### src/rtl/l15_tag_pkg.sv
// Shared types and constants for the L1.5 tag sweep controller.
package l15_tag_pkg;

  localparam int unsigned L15_NB_WAYS    = 4;
  localparam int unsigned L15_TAG_WIDTH  = 7;
  localparam int unsigned L15_ADDR_WIDTH = 6;
  localparam int unsigned NB_SETS        = 2 ** L15_ADDR_WIDTH;
  localparam int unsigned VALID_BIT      = L15_TAG_WIDTH - 1;

  typedef enum logic [1:0] {
    INIT,
    IDLE,
    FLUSH
  } tag_sweep_state_e;

endpackage

### src/rtl/l15_sweep_counter.sv
// Set-index counter for invalidation sweeps; wraps naturally and flags the last set.
module l15_sweep_counter #(
  parameter int unsigned ADDR_WIDTH = 6
) (
  input  logic                  clk,
  input  logic                  rst,
  input  logic                  clr,
  input  logic                  en,
  output logic [ADDR_WIDTH-1:0] cnt,
  output logic                  tc
);

  always_ff @(posedge clk or posedge rst) begin
    if (rst) begin
      cnt <= '0;
    end else if (clr) begin
      cnt <= '0;
    end else if (en) begin
      cnt <= cnt + ADDR_WIDTH'(1);
    end
  end

  assign tc = (cnt == {ADDR_WIDTH{1'b1}});

endmodule

### src/rtl/l15_tag_sweep_ctrl.sv
// Arbitrates controller tag accesses against init/flush invalidation sweeps
// in front of the per-way single-port tag RAMs.
module l15_tag_sweep_ctrl
  import l15_tag_pkg::*;
#(
  parameter int unsigned NB_WAYS    = L15_NB_WAYS,
  parameter int unsigned TAG_WIDTH  = L15_TAG_WIDTH,
  parameter int unsigned ADDR_WIDTH = L15_ADDR_WIDTH
) (
  input  logic                  clk,
  input  logic                  rst,
  input  logic                  flush_req_i,
  output logic                  flush_ack_o,
  output logic                  busy_o,
  input  logic                  ctrl_req_i,
  output logic                  ctrl_gnt_o,
  input  logic                  ctrl_write_i,
  input  logic [NB_WAYS-1:0]    ctrl_way_i,
  input  logic [ADDR_WIDTH-1:0] ctrl_addr_i,
  input  logic [TAG_WIDTH-1:0]  ctrl_wdata_i,
  output logic [NB_WAYS-1:0]    tag_req_o,
  output logic                  tag_write_o,
  output logic [ADDR_WIDTH-1:0] tag_addr_o,
  output logic [TAG_WIDTH-1:0]  tag_wdata_o
);

  tag_sweep_state_e state_q, state_d;
  logic pending_q, pending_d;
  logic ack_q, ack_d;
  logic [ADDR_WIDTH-1:0] cnt;
  logic cnt_tc;
  logic cnt_clr, cnt_en;

  assign cnt_en  = (state_q != IDLE);
  assign cnt_clr = (state_q == IDLE);

  l15_sweep_counter #(
    .ADDR_WIDTH (ADDR_WIDTH)
  ) u_cnt (
    .clk (clk),
    .rst (rst),
    .clr (cnt_clr),
    .en  (cnt_en),
    .cnt (cnt),
    .tc  (cnt_tc)
  );

  always_ff @(posedge clk or posedge rst) begin
    if (rst) begin
      state_q   <= INIT;
      pending_q <= 1'b0;
      ack_q     <= 1'b0;
    end else begin
      state_q   <= state_d;
      pending_q <= pending_d;
      ack_q     <= ack_d;
    end
  end

  // Next state, pending merge and the RAM access mux.
  always_comb begin
    state_d     = state_q;
    pending_d   = pending_q;
    ack_d       = 1'b0;
    busy_o      = 1'b1;
    ctrl_gnt_o  = 1'b0;
    tag_req_o   = '0;
    tag_write_o = 1'b0;
    tag_addr_o  = '0;
    tag_wdata_o = '0;
    flush_ack_o = ack_q;

    unique case (state_q)
      INIT, FLUSH: begin
        tag_req_o   = '1;
        tag_write_o = 1'b1;
        tag_addr_o  = cnt;
        if (flush_req_i) begin
          pending_d = 1'b1;
        end
        if (cnt_tc) begin
          // A request seen during the sweep chains straight into another one.
          if (pending_q || flush_req_i) begin
            state_d   = FLUSH;
            pending_d = 1'b0;
          end else begin
            state_d = IDLE;
            ack_d   = (state_q == FLUSH);
          end
        end
      end
      IDLE: begin
        busy_o = 1'b0;
        if (flush_req_i) begin
          state_d = FLUSH;
        end else if (ctrl_req_i) begin
          ctrl_gnt_o  = 1'b1;
          tag_req_o   = ctrl_write_i ? ctrl_way_i : '1;
          tag_write_o = ctrl_write_i;
          tag_addr_o  = ctrl_addr_i;
          tag_wdata_o = ctrl_wdata_i;
        end
      end
      default: begin
        state_d = INIT;
      end
    endcase

    // Hold every output at its reset value while rst is asserted.
    if (rst) begin
      flush_ack_o = 1'b0;
      busy_o      = 1'b1;
      ctrl_gnt_o  = 1'b0;
      tag_req_o   = '0;
      tag_write_o = 1'b0;
      tag_addr_o  = '0;
      tag_wdata_o = '0;
    end
  end

`ifndef SYNTHESIS
  a_onehot_write_way : assert property (@(posedge clk) disable iff (rst)
    (ctrl_gnt_o && ctrl_write_i) |-> $onehot(ctrl_way_i))
    else $error("controller write with non-one-hot way select %b", ctrl_way_i);
`endif

endmodule

### config.mk
export PLATFORM = asap7
export DESIGN_NAME = l15_tag_sweep_ctrl
export DESIGN_NICKNAME = d
export VERILOG_FILES = /design/src/rtl/l15_tag_pkg.sv /design/src/rtl/l15_sweep_counter.sv /design/src/rtl/l15_tag_sweep_ctrl.sv
export SDC_FILE = /design/constraint.sdc
export NUM_CORES = 1
export LEC_CHECK = 0
export BUFFER_PORTS_ARGS = -buffer_cell BUFx2_ASAP7_75t_R
export CAP_MARGIN = 10
export CORE_MARGIN = 1
export CORE_UTILIZATION = 47
export CORNER = BC
export DETAILED_ROUTE_END_ITERATION = 16
export PLACE_DENSITY_LB_ADDON = 0.15
export SYNTH_ARGS = -nofsm -noshare
export SYNTH_HDL_FRONTEND = slang
export SYNTH_HIERARCHICAL = 1
export SYNTH_MINIMUM_KEEP_SIZE = 0
export SYNTH_SLANG_ARGS = --single-unit
### constraint.sdc
# times in ps, capacitances in fF
create_clock -name clk -period 210 [get_ports clk]
set_clock_uncertainty 5 [all_clocks]
set_input_delay 10.5 -clock clk [delete_from_list [all_inputs] [get_ports clk]]
set_output_delay 10.5 -clock clk [all_outputs]
set_load 5 [all_outputs]
-- After elaboration in Yosys (flattened, before gate mapping)
Index checks and enable logic that the tools add are counted.
- $add $sub $neg: 1
- equality and inequality tests: 6
- mux-type cells: 36
- reductions and logical operators: 5
- operators with widths (cell ; count):
    $mux W6 ; 5
    $mux W7 ; 4
    $mux W1 ; 16
    $mux W4 ; 4
    $pmux W6 S2 ; 1
    $pmux W4 S2 ; 1
    $add A6 B1 Y6 const B ; 1
    $eq A6 B6 Y1 const B ; 1
    $mux W2 ; 3
    $ne A2 B2 Y1 const B ; 2
    $pmux W2 S2 ; 1
    $eq A2 B1 Y1 const B ; 1
    $eq A2 B2 Y1 const B ; 1
    $logic_not A2 Y1 ; 1
    $ne A2 B1 Y1 const B ; 1
    $pmux W1 S2 ; 1
    $reduce_and A2 Y1 ; 1
    $reduce_bool A2 Y1 ; 1
    $reduce_or A2 Y1 ; 1
    $logic_or A1 B1 Y1 ; 1
- input port bits: 22
- register bits: 10
- logic and storage cells: 52

-- Depth between registers and ports, before layout
Gate-level depths: netlist of run 1.
- depth after elaboration: 5
- depth in mapped cells: 7
- mapped depth without buffers: 6

-- Cells and area by module
The synthesis of run 1 kept the hierarchy.
- modules (own cells, without submodules) (module ; cells an instance ; times used ; seq. area each (um^2) ; area an instance (um^2)):
    l15_tag_sweep_ctrl ; 54 ; 1 ; 1.516 ; 6.109
    l15_sweep_counter ; 40 ; 1 ; 2.274 ; 5.336

-- Worst setup path after synthesis of run 1
No wires, ideal clock.
- path type: register to register
- from: reg state_q[0]
- to: reg u_cnt.cnt[5]
- library setup time: 15.0 ps
- period minus slack after synthesis: 181.8 ps
- stages on the path, launching flop included: 8
- data required time: 190.0 ps
- path slack: 28.2 ps
- arrival: 161.8 ps
- path through: DFFASRHQNx1 -> INVx1 -> AND2x2 -> INVx1 -> BUFx4f -> INVx1 -> OR5x1 -> OAI21x1
- word-level cells in the longest chain between the ends: 2
- RTL lines (what ; line ; RTL):
    start, declared ; l15_tag_sweep_ctrl.sv:27 ; tag_sweep_state_e state_q, state_d;
    start signal, assigned ; l15_tag_sweep_ctrl.sv:54 ; state_q <= state_d;
    $eq A2 B1 Y1 * ; l15_tag_sweep_ctrl.sv:35 ; assign cnt_clr = (state_q == IDLE);
    via cnt_clr ; l15_tag_sweep_ctrl.sv:32 ; logic cnt_clr, cnt_en;
    $mux W6 / $reduce_bool A2 Y1 (equally long branches) ; -- ;
    end signal, assigned ; l15_sweep_counter.sv:19 ; cnt <= cnt + ADDR_WIDTH'(1);
    end, declared ; l15_sweep_counter.sv:9 ; output logic [ADDR_WIDTH-1:0] cnt,
The timed path passes the listed nets; every way through them passes the cells marked *.
A chain may end at the register's enable or synchronous reset.

-- Worst setup path in the final report of run 1
- from: reg state_q[1]
- to: out tag_addr_o[2]
- word-level cells in the longest chain between the ends: 4
- RTL lines (what ; line ; RTL):
    $eq A2 B2 Y1 / $logic_not A2 Y1 (equally long branches) ; l15_tag_sweep_ctrl.sv:73 ; unique case (state_q)
    $reduce_or A2 Y1 ; l15_tag_sweep_ctrl.sv:73 ;
    $pmux W6 S2 * ; l15_tag_sweep_ctrl.sv:73 ;
    $mux W6 * ; l15_tag_sweep_ctrl.sv:110 ; if (rst) begin
    end, declared ; l15_tag_sweep_ctrl.sv:23 ; output logic [ADDR_WIDTH-1:0] tag_addr_o,
Every way passes the cells marked *; elsewhere a longest branch is shown, timed or not.

==> flow_metrics.py, run 1 <==
metrics = {
    "setup_path": {
        "setup.worst_path.end_class": "output pin",
        "crit_fanout": 18,
        "worstReg2RegEnd": "state_q[0]",
        "reg2regPathDepth": 5,
        "worstPathRequired_ps": 195,
        "arrival_ps": 184,
        "reg2reg_slack_ps": 27,
        "crit_path_start_kind": "flop",
        "critical_path_class": "reg -> out",
        "reg2reg_from": "u_cnt/cnt[2]",
    },
    "yosys": {
        "synth.ff_latch_count": 10,
        "seq_area_frac_synth_pct": 33.1,
        "yosysUniqueCellTypes": 29,
        "syn-cell-area_um2": 11.4,
        "synthCells": 94,
        "syn_area_per_cell_um2": 0.122,
        "yosys_warnings": 33,
    },
    "pwr": {
        "power_switching_uw": 42.6,
        "p_int_uw": 105,
        "clkPwrFrac_pct": 44.9,
        "leakage_uw": 0.00965,
        "pwr-share-comb_pct": 20.7,
        "cellPowerDensity_nw_per_um2": 9070,
        "p_seq_share_pct": 34.4,
        "switching_share_pct": 28.8,
        "ir_drop_mv": 5.00,
    },
    "placement": {
        "placedCellCount": 177,
        "placed_cell_area_um2": 15.7,
        "gp_congestion": 0.546,
        "place.detailed.hpwl_um": 227,
        "port_buffers": 42,
    },
    "die": {
        "io_pins": 43,
        "die_x_um": 6.93,
        "core_um2": 22.3,
        "dieArea_um2": 48.1,
        "die_y_um": 6.93,
        "rows": 17,
        "start_util_pct": 51.3,
    },
    "cts": {
        "cts_resized": 0,
        "tritoncts": "built",
        "insertion_delay_ps": 29,
        "cts_root_buffer": "BUFx2",
        "cts_sinks": 10,
        "htree_levels": 1,
        "postCtsSetupRepairBufs": 0,
        "numCtsBuffers": 3,
        "cts_buffer_depth": 2,
        "clk_pin_slew_ps": 14,
    },
    "global_routing": {
        "grt_pass1_wl_um": 442,
        "grt.total_usage_pct": 7.10,
        "grt_pass1_vias": 1062,
        "overflow": 0,
        "grt_max_degree": 19,
    },
    "job": {
        "max_cap_violations": 0,
    },
    "routing": {
        "vias_per_cell": 5.72,
        "wl_um": 270,
        "vias": 1052,
        "drc_errors": 0,
        "wl_per_cell_um": 1.47,
        "drt_iter0_markers": 22,
        "dr.pass1.iters": 4,
        "antenna_left": 0,
    },
    "layout": {
        "multiInputGateArea_um2": 6.28,
        "seq_area_um2": 3.79,
        "final_core_util_pct": 73.1,
        "num-nets-final": 173,
        "fin_cells": 184,
        "final_cell_area_um2": 16.3,
        "num-fill-cells": 133,
        "drive_gt1_share_pct": 52.0,
        "syn_to_final_growth_pct": 42.4,
        "diodes": 0,
    },
    "hold_path": {
        "holdPathStages": 3,
        "holdPathEnd": "state_q[0]",
        "hp-class": "in -> reg",
        "worstHoldStart": "flush_req_i",
    },
    "timing": {
        "rsz0062_at_grt": "false",
        "post-route-min-period_ps": 199,
        "fmax_mhz": 5010,
        "fin_tns_setup_ps": 0,
        "maxSlewViolCount": 0,
        "tightest_slew_ps": 47.7,
        "finalSetupViolCount": 0,
        "hold_viol_final": 0,
        "maxSlewHeadroom_pct": 85.1,
        "min_period_over_period_pct": 95.0,
    },
    "run_status": {
        "status": "finished, final reports clean",
    },
}
[worst max-delay path, cell delays in order (launching register included)]
cell and delay, ps:
DFFASRHQNx1 58, AND5x2 48, AO32x1 26, BUFx2 20
[timing repair]
action / 4_1_cts / 5_1_grt
setup endpoints to repair: 0 / 0
hold buffers: 3 / 0
hold endpoints to repair: 10 / 0
[routing by layer]
metal	track usage, %	up-vias	routed length [um]
M7	0	-	0
M6	0	0	0
M5	3.06	0	15
M4	6.09	20	49
M3	12.7	88	122
M2	13.5	523	83
M1	-	421	-
[logic make-up after synthesis]
logic type	count (synthesis)	share of synthesized area [%]
AO/OA/AOI/OAI	22	22.5
flip-flops	10	33.1
other	2	0.764
buffers and inverters	23	11.2
XOR/XNOR	1	1.40
AND/OR/NAND/NOR	36	31.0
[state kept, by name (all words and copies together) (netlist names)]
signal / cells
u_cnt/cnt: 6
state_q: 2
ack_q: 1
pending_q: 1
[power groups by stage]
stage	clock [uW]	sequential, uW	combinational (uW)
CTS	66.1	50.9	30.8
global route	69.2	50.8	32.0
finish	66.3	50.9	30.7
global placement	0	52.2	29.3
detailed placement	0	52.2	29.5
floorplan	0	52.2	15.1
[layout by cell type (no fill, tap or decap), types with 4 or more instances in the layout]
cell type and n:
AND3x1 4, INVx1 18, BUFx2 48, NOR2x1 4, OA21x2 4, DFFASRHQNx1 10, AO32x1 7, NAND2x1 5
TIEHIx1 10, AND2x2 10, AO21x1 4
[final cells by class]
class | count | share of cell area, %
Timing Repair Buffer | 47 | 21.2
Tap cell | 34 | 6.08
Clock buffer | 4 | 2.42
Multi-Input combinational cell | 59 | 38.6
Sequential cell | 10 | 23.3
Inverter | 20 | 5.81
Tie cell | 10 | 2.68
[Yosys cell counts]
library cell  count  area [um2]
INVx1            18       0.787
AND2x2           10       0.875
DFFASRHQNx1      10        3.79
AO32x1            7       0.816
NAND2x1           5       0.437
AND3x1            4       0.350
AO21x1            4       0.350
NOR2x1            4       0.350
OA21x2            4       0.408
AND4x1            3       0.306
OR3x1             3       0.262
AO21x2            2       0.204
OR2x2             2       0.175
OR3x4             2       0.262
TIEHIx1           2      0.0875
AND5x1            1       0.117
AND5x2            1       0.292
AO31x2            1       0.233
AOI21x1           1       0.117
BUFx2             1      0.0729
BUFx4f            1       0.117
BUFx6f            1       0.146
INVx2             1      0.0583
INVx5             1       0.102
OA211x2           1       0.117
OA31x2            1       0.219
OAI21x1           1       0.117
OR5x1             1       0.117
XNOR2x2           1       0.160
[stage by stage]
step / setup slack (ps) / hold slack [ps] / power, uW
floorplan: 28.2 / -7.77 / 67.2
global placement: 33.3 / 16.0 / 81.5
detailed placement: 30.5 / 16.3 / 81.7
CTS: 11.1 / 2.77 / 148
global route: 4.04 / 3.93 / 152
finish: 10.6 / 2.90 / 148
[worst max-delay path by stage]
stage / start / to / slack (ps) / depth (start not counted)
floorplan: state_q[0] / u_cnt/cnt[5] / 28 / 7
global placement: u_cnt/cnt[2] / state_q[0] / 33 / 5
detailed placement: u_cnt/cnt[2] / state_q[0] / 30 / 5
CTS: state_q[1] / tag_addr_o[5] / 11 / 3
global route: state_q[1] / tag_addr_o[5] / 4 / 3
finish: state_q[1] / tag_addr_o[2] / 11 / 3
Note: power is estimated with default switching activity, not from simulation.
==> inputs of run 2 (changes only) <==
ABC_AREA = 1   (was not set)
CORE_UTILIZATION = 49   (was 47)
PLACE_DENSITY = 0.81   (was not set)
PLACE_DENSITY_LB_ADDON = not set   (was 0.15)
==> flow_metrics.py, run 2 <==
metrics = {
    "setup_path": {
        "critical_path_class": "reg -> out",
        "setup.worst_path.end_class": "output pin",
        "startpoint": "state_q[0]",
        "crit_slowest_cell": "DFFASRHQNx1",
        "arrival_ps": 182,
        "critPathTopFamily": "flip-flops",
        "cp.depth": 5,
        "reg2reg_from": "state_q[0]",
        "crit_chain": "BUFx6f -> NOR3x2 -> NAND2x2 -> OAI21x1 -> BUFx2",
        "reg2regPathDepth": 8,
        "max_stage_delay_ps": 50,
        "crit_path_start_kind": "flop",
        "reg2reg_slack_ps": 28,
        "worstReg2RegEnd": "u_cnt/cnt[2]",
        "worstSetupEndpoint": "tag_req_o[3]",
        "timing.critical_path.buf_inv": 2,
        "crit_fanout": 12,
        "worstPathRequired_ps": 195,
    },
    "pwr": {
        "leakage_uw": 0.0112,
        "ir_drop_mv": 2.26,
        "power_switching_uw": 44.0,
        "p_seq_share_pct": 34.3,
        "cellPowerDensity_nw_per_um2": 8130,
        "clkPwrFrac_pct": 43.0,
        "p_int_uw": 104,
        "pwr-share-comb_pct": 22.7,
        "p_total_uw": 148,
        "switching_share_pct": 29.6,
    },
    "routing": {
        "wl_per_cell_um": 1.22,
        "vias_per_cell": 5.03,
        "drt_iter0_markers": 12,
        "drc_errors": 0,
        "wl_um": 248,
        "vias": 1027,
        "antenna_left": 0,
        "dr.pass1.iters": 2,
    },
    "die": {
        "io_pins": 43,
        "start_util_pct": 52.7,
        "core_um2": 24.9,
        "die_x_um": 7.18,
        "rows": 18,
        "die_y_um": 7.18,
        "dieArea_um2": 51.6,
    },
    "cts": {
        "insertion_delay_ps": 29,
        "cts_resized": 0,
        "cts_sinks": 10,
        "numCtsBuffers": 3,
        "cts_buffer_depth": 2,
        "clk_pin_slew_ps": 14,
        "cts_root_buffer": "BUFx2",
        "tritoncts": "built",
        "htree_levels": 1,
    },
    "layout": {
        "top_regs": "u_cnt/cnt: 6 flops, state_q: 2 flops",
        "fin_cells": 204,
        "diodes": 0,
        "largest_reg_flops": 6,
        "final_cell_area_um2": 18.3,
        "syn_to_final_growth_pct": 38.8,
        "final_common_cell": "BUFx2",
        "top_register": "u_cnt/cnt",
        "drive_gt1_share_pct": 42.9,
        "final_cell_mix": "46 x BUFx2, 19 x INVx1, 17 x NAND2x1",
        "num-nets-final": 191,
    },
    "global_routing": {
        "grt_pass1_vias": 1042,
        "grt_max_degree": 13,
        "grt.total_usage_pct": 6.40,
        "grt_pass1_wl_um": 432,
        "overflow": 0,
    },
    "timing": {
        "maxSlewViolCount": 0,
        "fmax_mhz": 5070,
        "min_period_over_period_pct": 93.9,
        "tightest_slew_ps": 49.6,
        "fin_tns_setup_ps": 0,
        "post-route-min-period_ps": 197,
        "rsz0062_at_grt": "false",
        "finalSetupViolCount": 0,
        "hold_viol_final": 0,
        "maxSlewHeadroom_pct": 84.5,
    },
    "yosys": {
        "synth-async-reset-ratio_pct": 100,
        "yosys_warnings": 33,
        "yosys-top-cells-count": "19 x INVx1, 17 x NAND2x1, 14 x OAI21x1, 11 x NOR2x1",
        "synthCells": 111,
        "syn_area_per_cell_um2": 0.118,
        "synth.ff_latch_count": 10,
        "yosysUniqueCellTypes": 21,
        "seq_area_frac_synth_pct": 28.8,
        "ys_top_cells_by_area": "DFFASRHQNx1 29%, OAI21x1 12%, NAND2x1 11%, NOR2x1 7.3%, AND3x1 6.7%",
        "syn-cell-area_um2": 13.2,
        "synth_top_area_cell": "DFFASRHQNx1",
        "synth_top_area_share_pct": 28.8,
        "synth.most_common_cell": "INVx1",
        "synth-main-ff-cell": "DFFASRHQNx1",
    },
    "placement": {
        "gp_congestion": 0.460,
        "port_buffers": 42,
        "place.detailed.hpwl_um": 226,
        "placedCellCount": 198,
        "placed_cell_area_um2": 17.6,
    },
    "job": {
        "max_cap_violations": 0,
    },
    "hold_path": {
        "hp-class": "in -> async",
    },
    "run_status": {
        "status": "finished, final reports clean",
    },
}
==> run 2: cell types whose count changed in the layout (fill, tap and decap cells not counted), moves of 4 or more <==
cell	before	now
NAND2x1	5	17
AO32x1	7	0
AND3x1	4	10
OAI21x1	1	14
NAND2x2	0	4
NOR2x2	0	6
AND2x2	10	1
NOR2x1	4	11
==> run 2: timing repair <==
item | 4_1_cts | 5_1_grt
endpoints found under the setup margin | 0 | 7
hold endpoints to repair | 10 | 0
setup buffers | 0 | 1
hold buffers | 1 | 0
==> run 2: power groups by stage <==
stage	Clock [uW]	Sequential, uW	Combinational, uW
2_1_floorplan	0	52.2	19.0
3_3_place_gp	0	52.2	33.1
3_5_place_dp	0	52.2	33.4
4_1_cts	64.8	50.9	33.9
5_1_grt	67.5	50.9	35.4
6_report	63.9	50.9	33.6
==> run 2: layout make-up <==
cell class,instances,area (um2)
fillers,136,6.68
well taps,36,1.05
multi-input cells,72,7.74
clock buffers,4,0.394
tie cells,10,0.437
flip-flops and latches,10,3.79
inverters,26,1.39
repair buffers,46,3.46
==> run 2: logic make-up (layout without fill, tap and decap cells) <==
family / Yosys count / count (layout) / synth area share, %
buffers and inverters: 27 / 76 / 11.6
AO/OA/AOI/OAI: 20 / 20 / 17.4
flip-flops: 10 / 10 / 28.8
AND/OR/NAND/NOR: 52 / 52 / 41.5
other: 2 / 10 / 0.665
==> run 2: worst min-delay path, stage by stage <==
cell and delay [ps]:
BUFx2 11, BUFx2 20, INVx1 16
==> run 2: worst min-delay path by stage <==
stage	startpoint	to	slack, ps	depth (start not counted)
after floorplan	rst	ack_q	0.8	1
after global placement	rst	u_cnt/cnt[0]	26	2
after detailed placement	rst	u_cnt/cnt[5]	27	2
after CTS	rst	state_q[1]	0.3	3
after global routing	rst	state_q[0]	1	3
final	rst	pending_q	1	3
==> run 2: metrics by stage <==
step | hold slack, ps | util [%] | setup WS [ps]
floorplan | 0.762 | - | 13.1
global placement | 26.4 | 70.8 | 34.3
detailed placement | 27.0 | 70.8 | 30.3
CTS | 0.279 | 72.6 | 1.26
global route | 1.49 | 73.2 | 3.52
finish | 1.29 | 73.2 | 12.9
==> run 2: layer usage <==
metal  vias up  global-route usage (%)  wire (um)
M7           -                       0          0
M2         509                    14.1         90
M3          63                    12.6        113
M5           0                    2.85         10
M6           0                       0          0
M1         438                       -          -
M4          17                    1.80         34
==> inputs of run 3 (changes only) <==
ABC_AREA = 0   (was 1)
CORE_UTILIZATION = 47   (was 49)
PLACE_DENSITY = 0.8   (was 0.81)
==> flow_metrics.py, run 3 (same netlist as run 1, synthesis figures left out) <==
metrics = {
    "routing": {
        "m4_wirelength_um": 31,
        "drc_errors": 0,
        "drt_iter0_markers": 15,
        "dr.pass1.iters": 2,
        "vias": 1100,
        "wl_um": 273,
        "route.layer.m2.wl_um": 109,
        "wl_m3_um": 120,
        "vias_per_cell": 5.98,
        "wl_per_cell_um": 1.48,
        "antenna_left": 0,
    },
    "global_routing": {
        "grt.busiest_layer": "M2",
        "grtUsagem2_pct": 17.3,
        "grt.total_usage_pct": 7.16,
        "overflow": 0,
        "use_m4_pct": 2.57,
        "grt_max_degree": 19,
        "grt_pass1_wl_um": 458,
        "grt_pass1_vias": 1053,
        "grt_util_m3_pct": 12.5,
    },
    "placement": {
        "place.detailed.hpwl_um": 226,
        "port_buffers": 42,
        "placed_cell_area_um2": 15.7,
        "gp_congestion": 0.505,
        "placedCellCount": 177,
    },
    "setup_path": {
        "crit_chain": "AND5x2 -> AO32x1 -> BUFx2",
        "crit_path_start_kind": "flop",
        "arrival_ps": 185,
        "reg2reg_slack_ps": 28,
        "reg2regPathDepth": 5,
        "timing.critical_path.buf_inv": 1,
        "setup.worst_path.end_class": "output pin",
        "crit_fanout": 18,
        "max_stage_delay_ps": 57,
        "reg2reg_from": "u_cnt/cnt[2]",
        "worstPathRequired_ps": 195,
        "worstReg2RegEnd": "state_q[0]",
        "critPathTopFamily": "flip-flops",
        "crit_slowest_cell": "DFFASRHQNx1",
        "critical_path_class": "reg -> out",
    },
    "layout": {
        "diodes": 0,
        "drive_gt1_share_pct": 52.0,
        "final_cell_area_um2": 16.3,
        "largest_reg_flops": 6,
        "final_cell_mix": "48 x BUFx2, 18 x INVx1, 10 x AND2x2, 10 x DFFASRHQNx1, 10 x TIEHIx1",
        "top_register": "u_cnt/cnt",
        "syn_to_final_growth_pct": 42.4,
        "num-fill-cells": 130,
        "final_common_cell": "BUFx2",
        "fin_cells": 184,
        "num-nets-final": 173,
        "top_regs": "u_cnt/cnt: 6 flops, state_q: 2 flops",
    },
    "job": {
        "max_cap_violations": 0,
    },
    "run_status": {
        "status": "finished, final reports clean",
    },
    "pwr": {
        "p_int_uw": 105,
        "power_switching_uw": 42.2,
        "pwr-share-comb_pct": 20.9,
        "switching_share_pct": 28.6,
        "clkPwrFrac_pct": 44.6,
        "leakage_uw": 0.00965,
        "cellPowerDensity_nw_per_um2": 9040,
        "ir_drop_mv": 2.95,
        "p_seq_share_pct": 34.5,
    },
    "cts": {
        "holdBufCountCts": 3,
        "clk_pin_slew_ps": 15,
        "insertion_delay_ps": 29,
        "htree_levels": 1,
        "cts_root_buffer": "BUFx2",
        "cts_resized": 0,
        "numCtsBuffers": 3,
        "tritoncts": "built",
        "cts_sinks": 10,
        "postCtsSetupRepairBufs": 0,
        "cts_buffer_depth": 2,
    },
    "timing": {
        "fin_tns_setup_ps": 0,
        "min_period_over_period_pct": 95.4,
        "rsz0062_at_grt": "false",
        "hold_slack_ps": 2.60,
        "tightest_slew_ps": 47.2,
        "fmax_mhz": 4990,
        "maxSlewViolCount": 0,
        "finalSetupViolCount": 0,
        "post-route-min-period_ps": 200,
        "hold_viol_final": 0,
        "maxSlewHeadroom_pct": 85.3,
    },
    "die": {
        "dieArea_um2": 48.1,
        "core_um2": 22.3,
        "start_util_pct": 51.3,
        "rows": 17,
        "die_x_um": 6.93,
        "io_pins": 43,
        "die_y_um": 6.93,
    },
    "hold_path": {
        "worstHoldStart": "flush_req_i",
        "hp-class": "in -> reg",
        "holdPathStages": 3,
        "holdPathEnd": "state_q[0]",
    },
}
==> run 3: how the worst max path moves through the flow <==
| stage | start | to | cells after the start |
|---|---|---|---|
| final | state_q[1] | tag_addr_o[2] | 3 |
| after floorplan | state_q[0] | u_cnt/cnt[5] | 7 |
| after CTS | state_q[1] | tag_addr_o[2] | 3 |
| after global routing | state_q[1] | tag_addr_o[2] | 3 |
| after global placement | u_cnt/cnt[2] | state_q[0] | 5 |
| after detailed placement | u_cnt/cnt[2] | state_q[0] | 5 |
==> run 3: worst reg2reg max path, stage by stage, from the launching register on <==
cell         delay, ps
DFFASRHQNx1         55
OR3x1               31
OR3x4               35
INVx2               10
AND3x1              19
OA21x2              15
==> run 3: power by group through the flow <==
stage | combinational [uW] | sequential, uW | clock [uW]
after floorplan | 15.1 | 52.2 | 0
after global placement | 29.1 | 52.2 | 0
after detailed placement | 29.5 | 52.2 | 0
after CTS | 30.8 | 50.9 | 65.9
after global routing | 32.2 | 50.8 | 68.1
final | 30.8 | 50.9 | 65.7
==> run 3: layout make-up <==
cell class	instances	area, um2	share of cell area (%)
clock buffers	4	0.394	2.42
inverters	20	0.948	5.81
multi-input cells	59	6.28	38.6
flip-flops and latches	10	3.79	23.3
well taps	34	0.991	6.08
tie cells	10	0.437	2.68
repair buffers	47	3.46	21.2
==> run 3: routing by layer <==
metal / up-vias / part of all wire (%)
M4: 16 / 11
M6: 0 / 0
M7: - / 0
M5: 0 / 4.4
M3: 92 / 44
M1: 421 / -
M2: 571 / 40
==> run 3: through the flow <==
stage	setup slack [ps]	util [%]	total power (uW)
finish	9.70	73.1	147
detailed placement	31.3	70.3	81.6
global placement	33.6	70.3	81.3
global route	4.86	73.1	151
floorplan	28.2	-	67.2
CTS	11.5	73.1	148
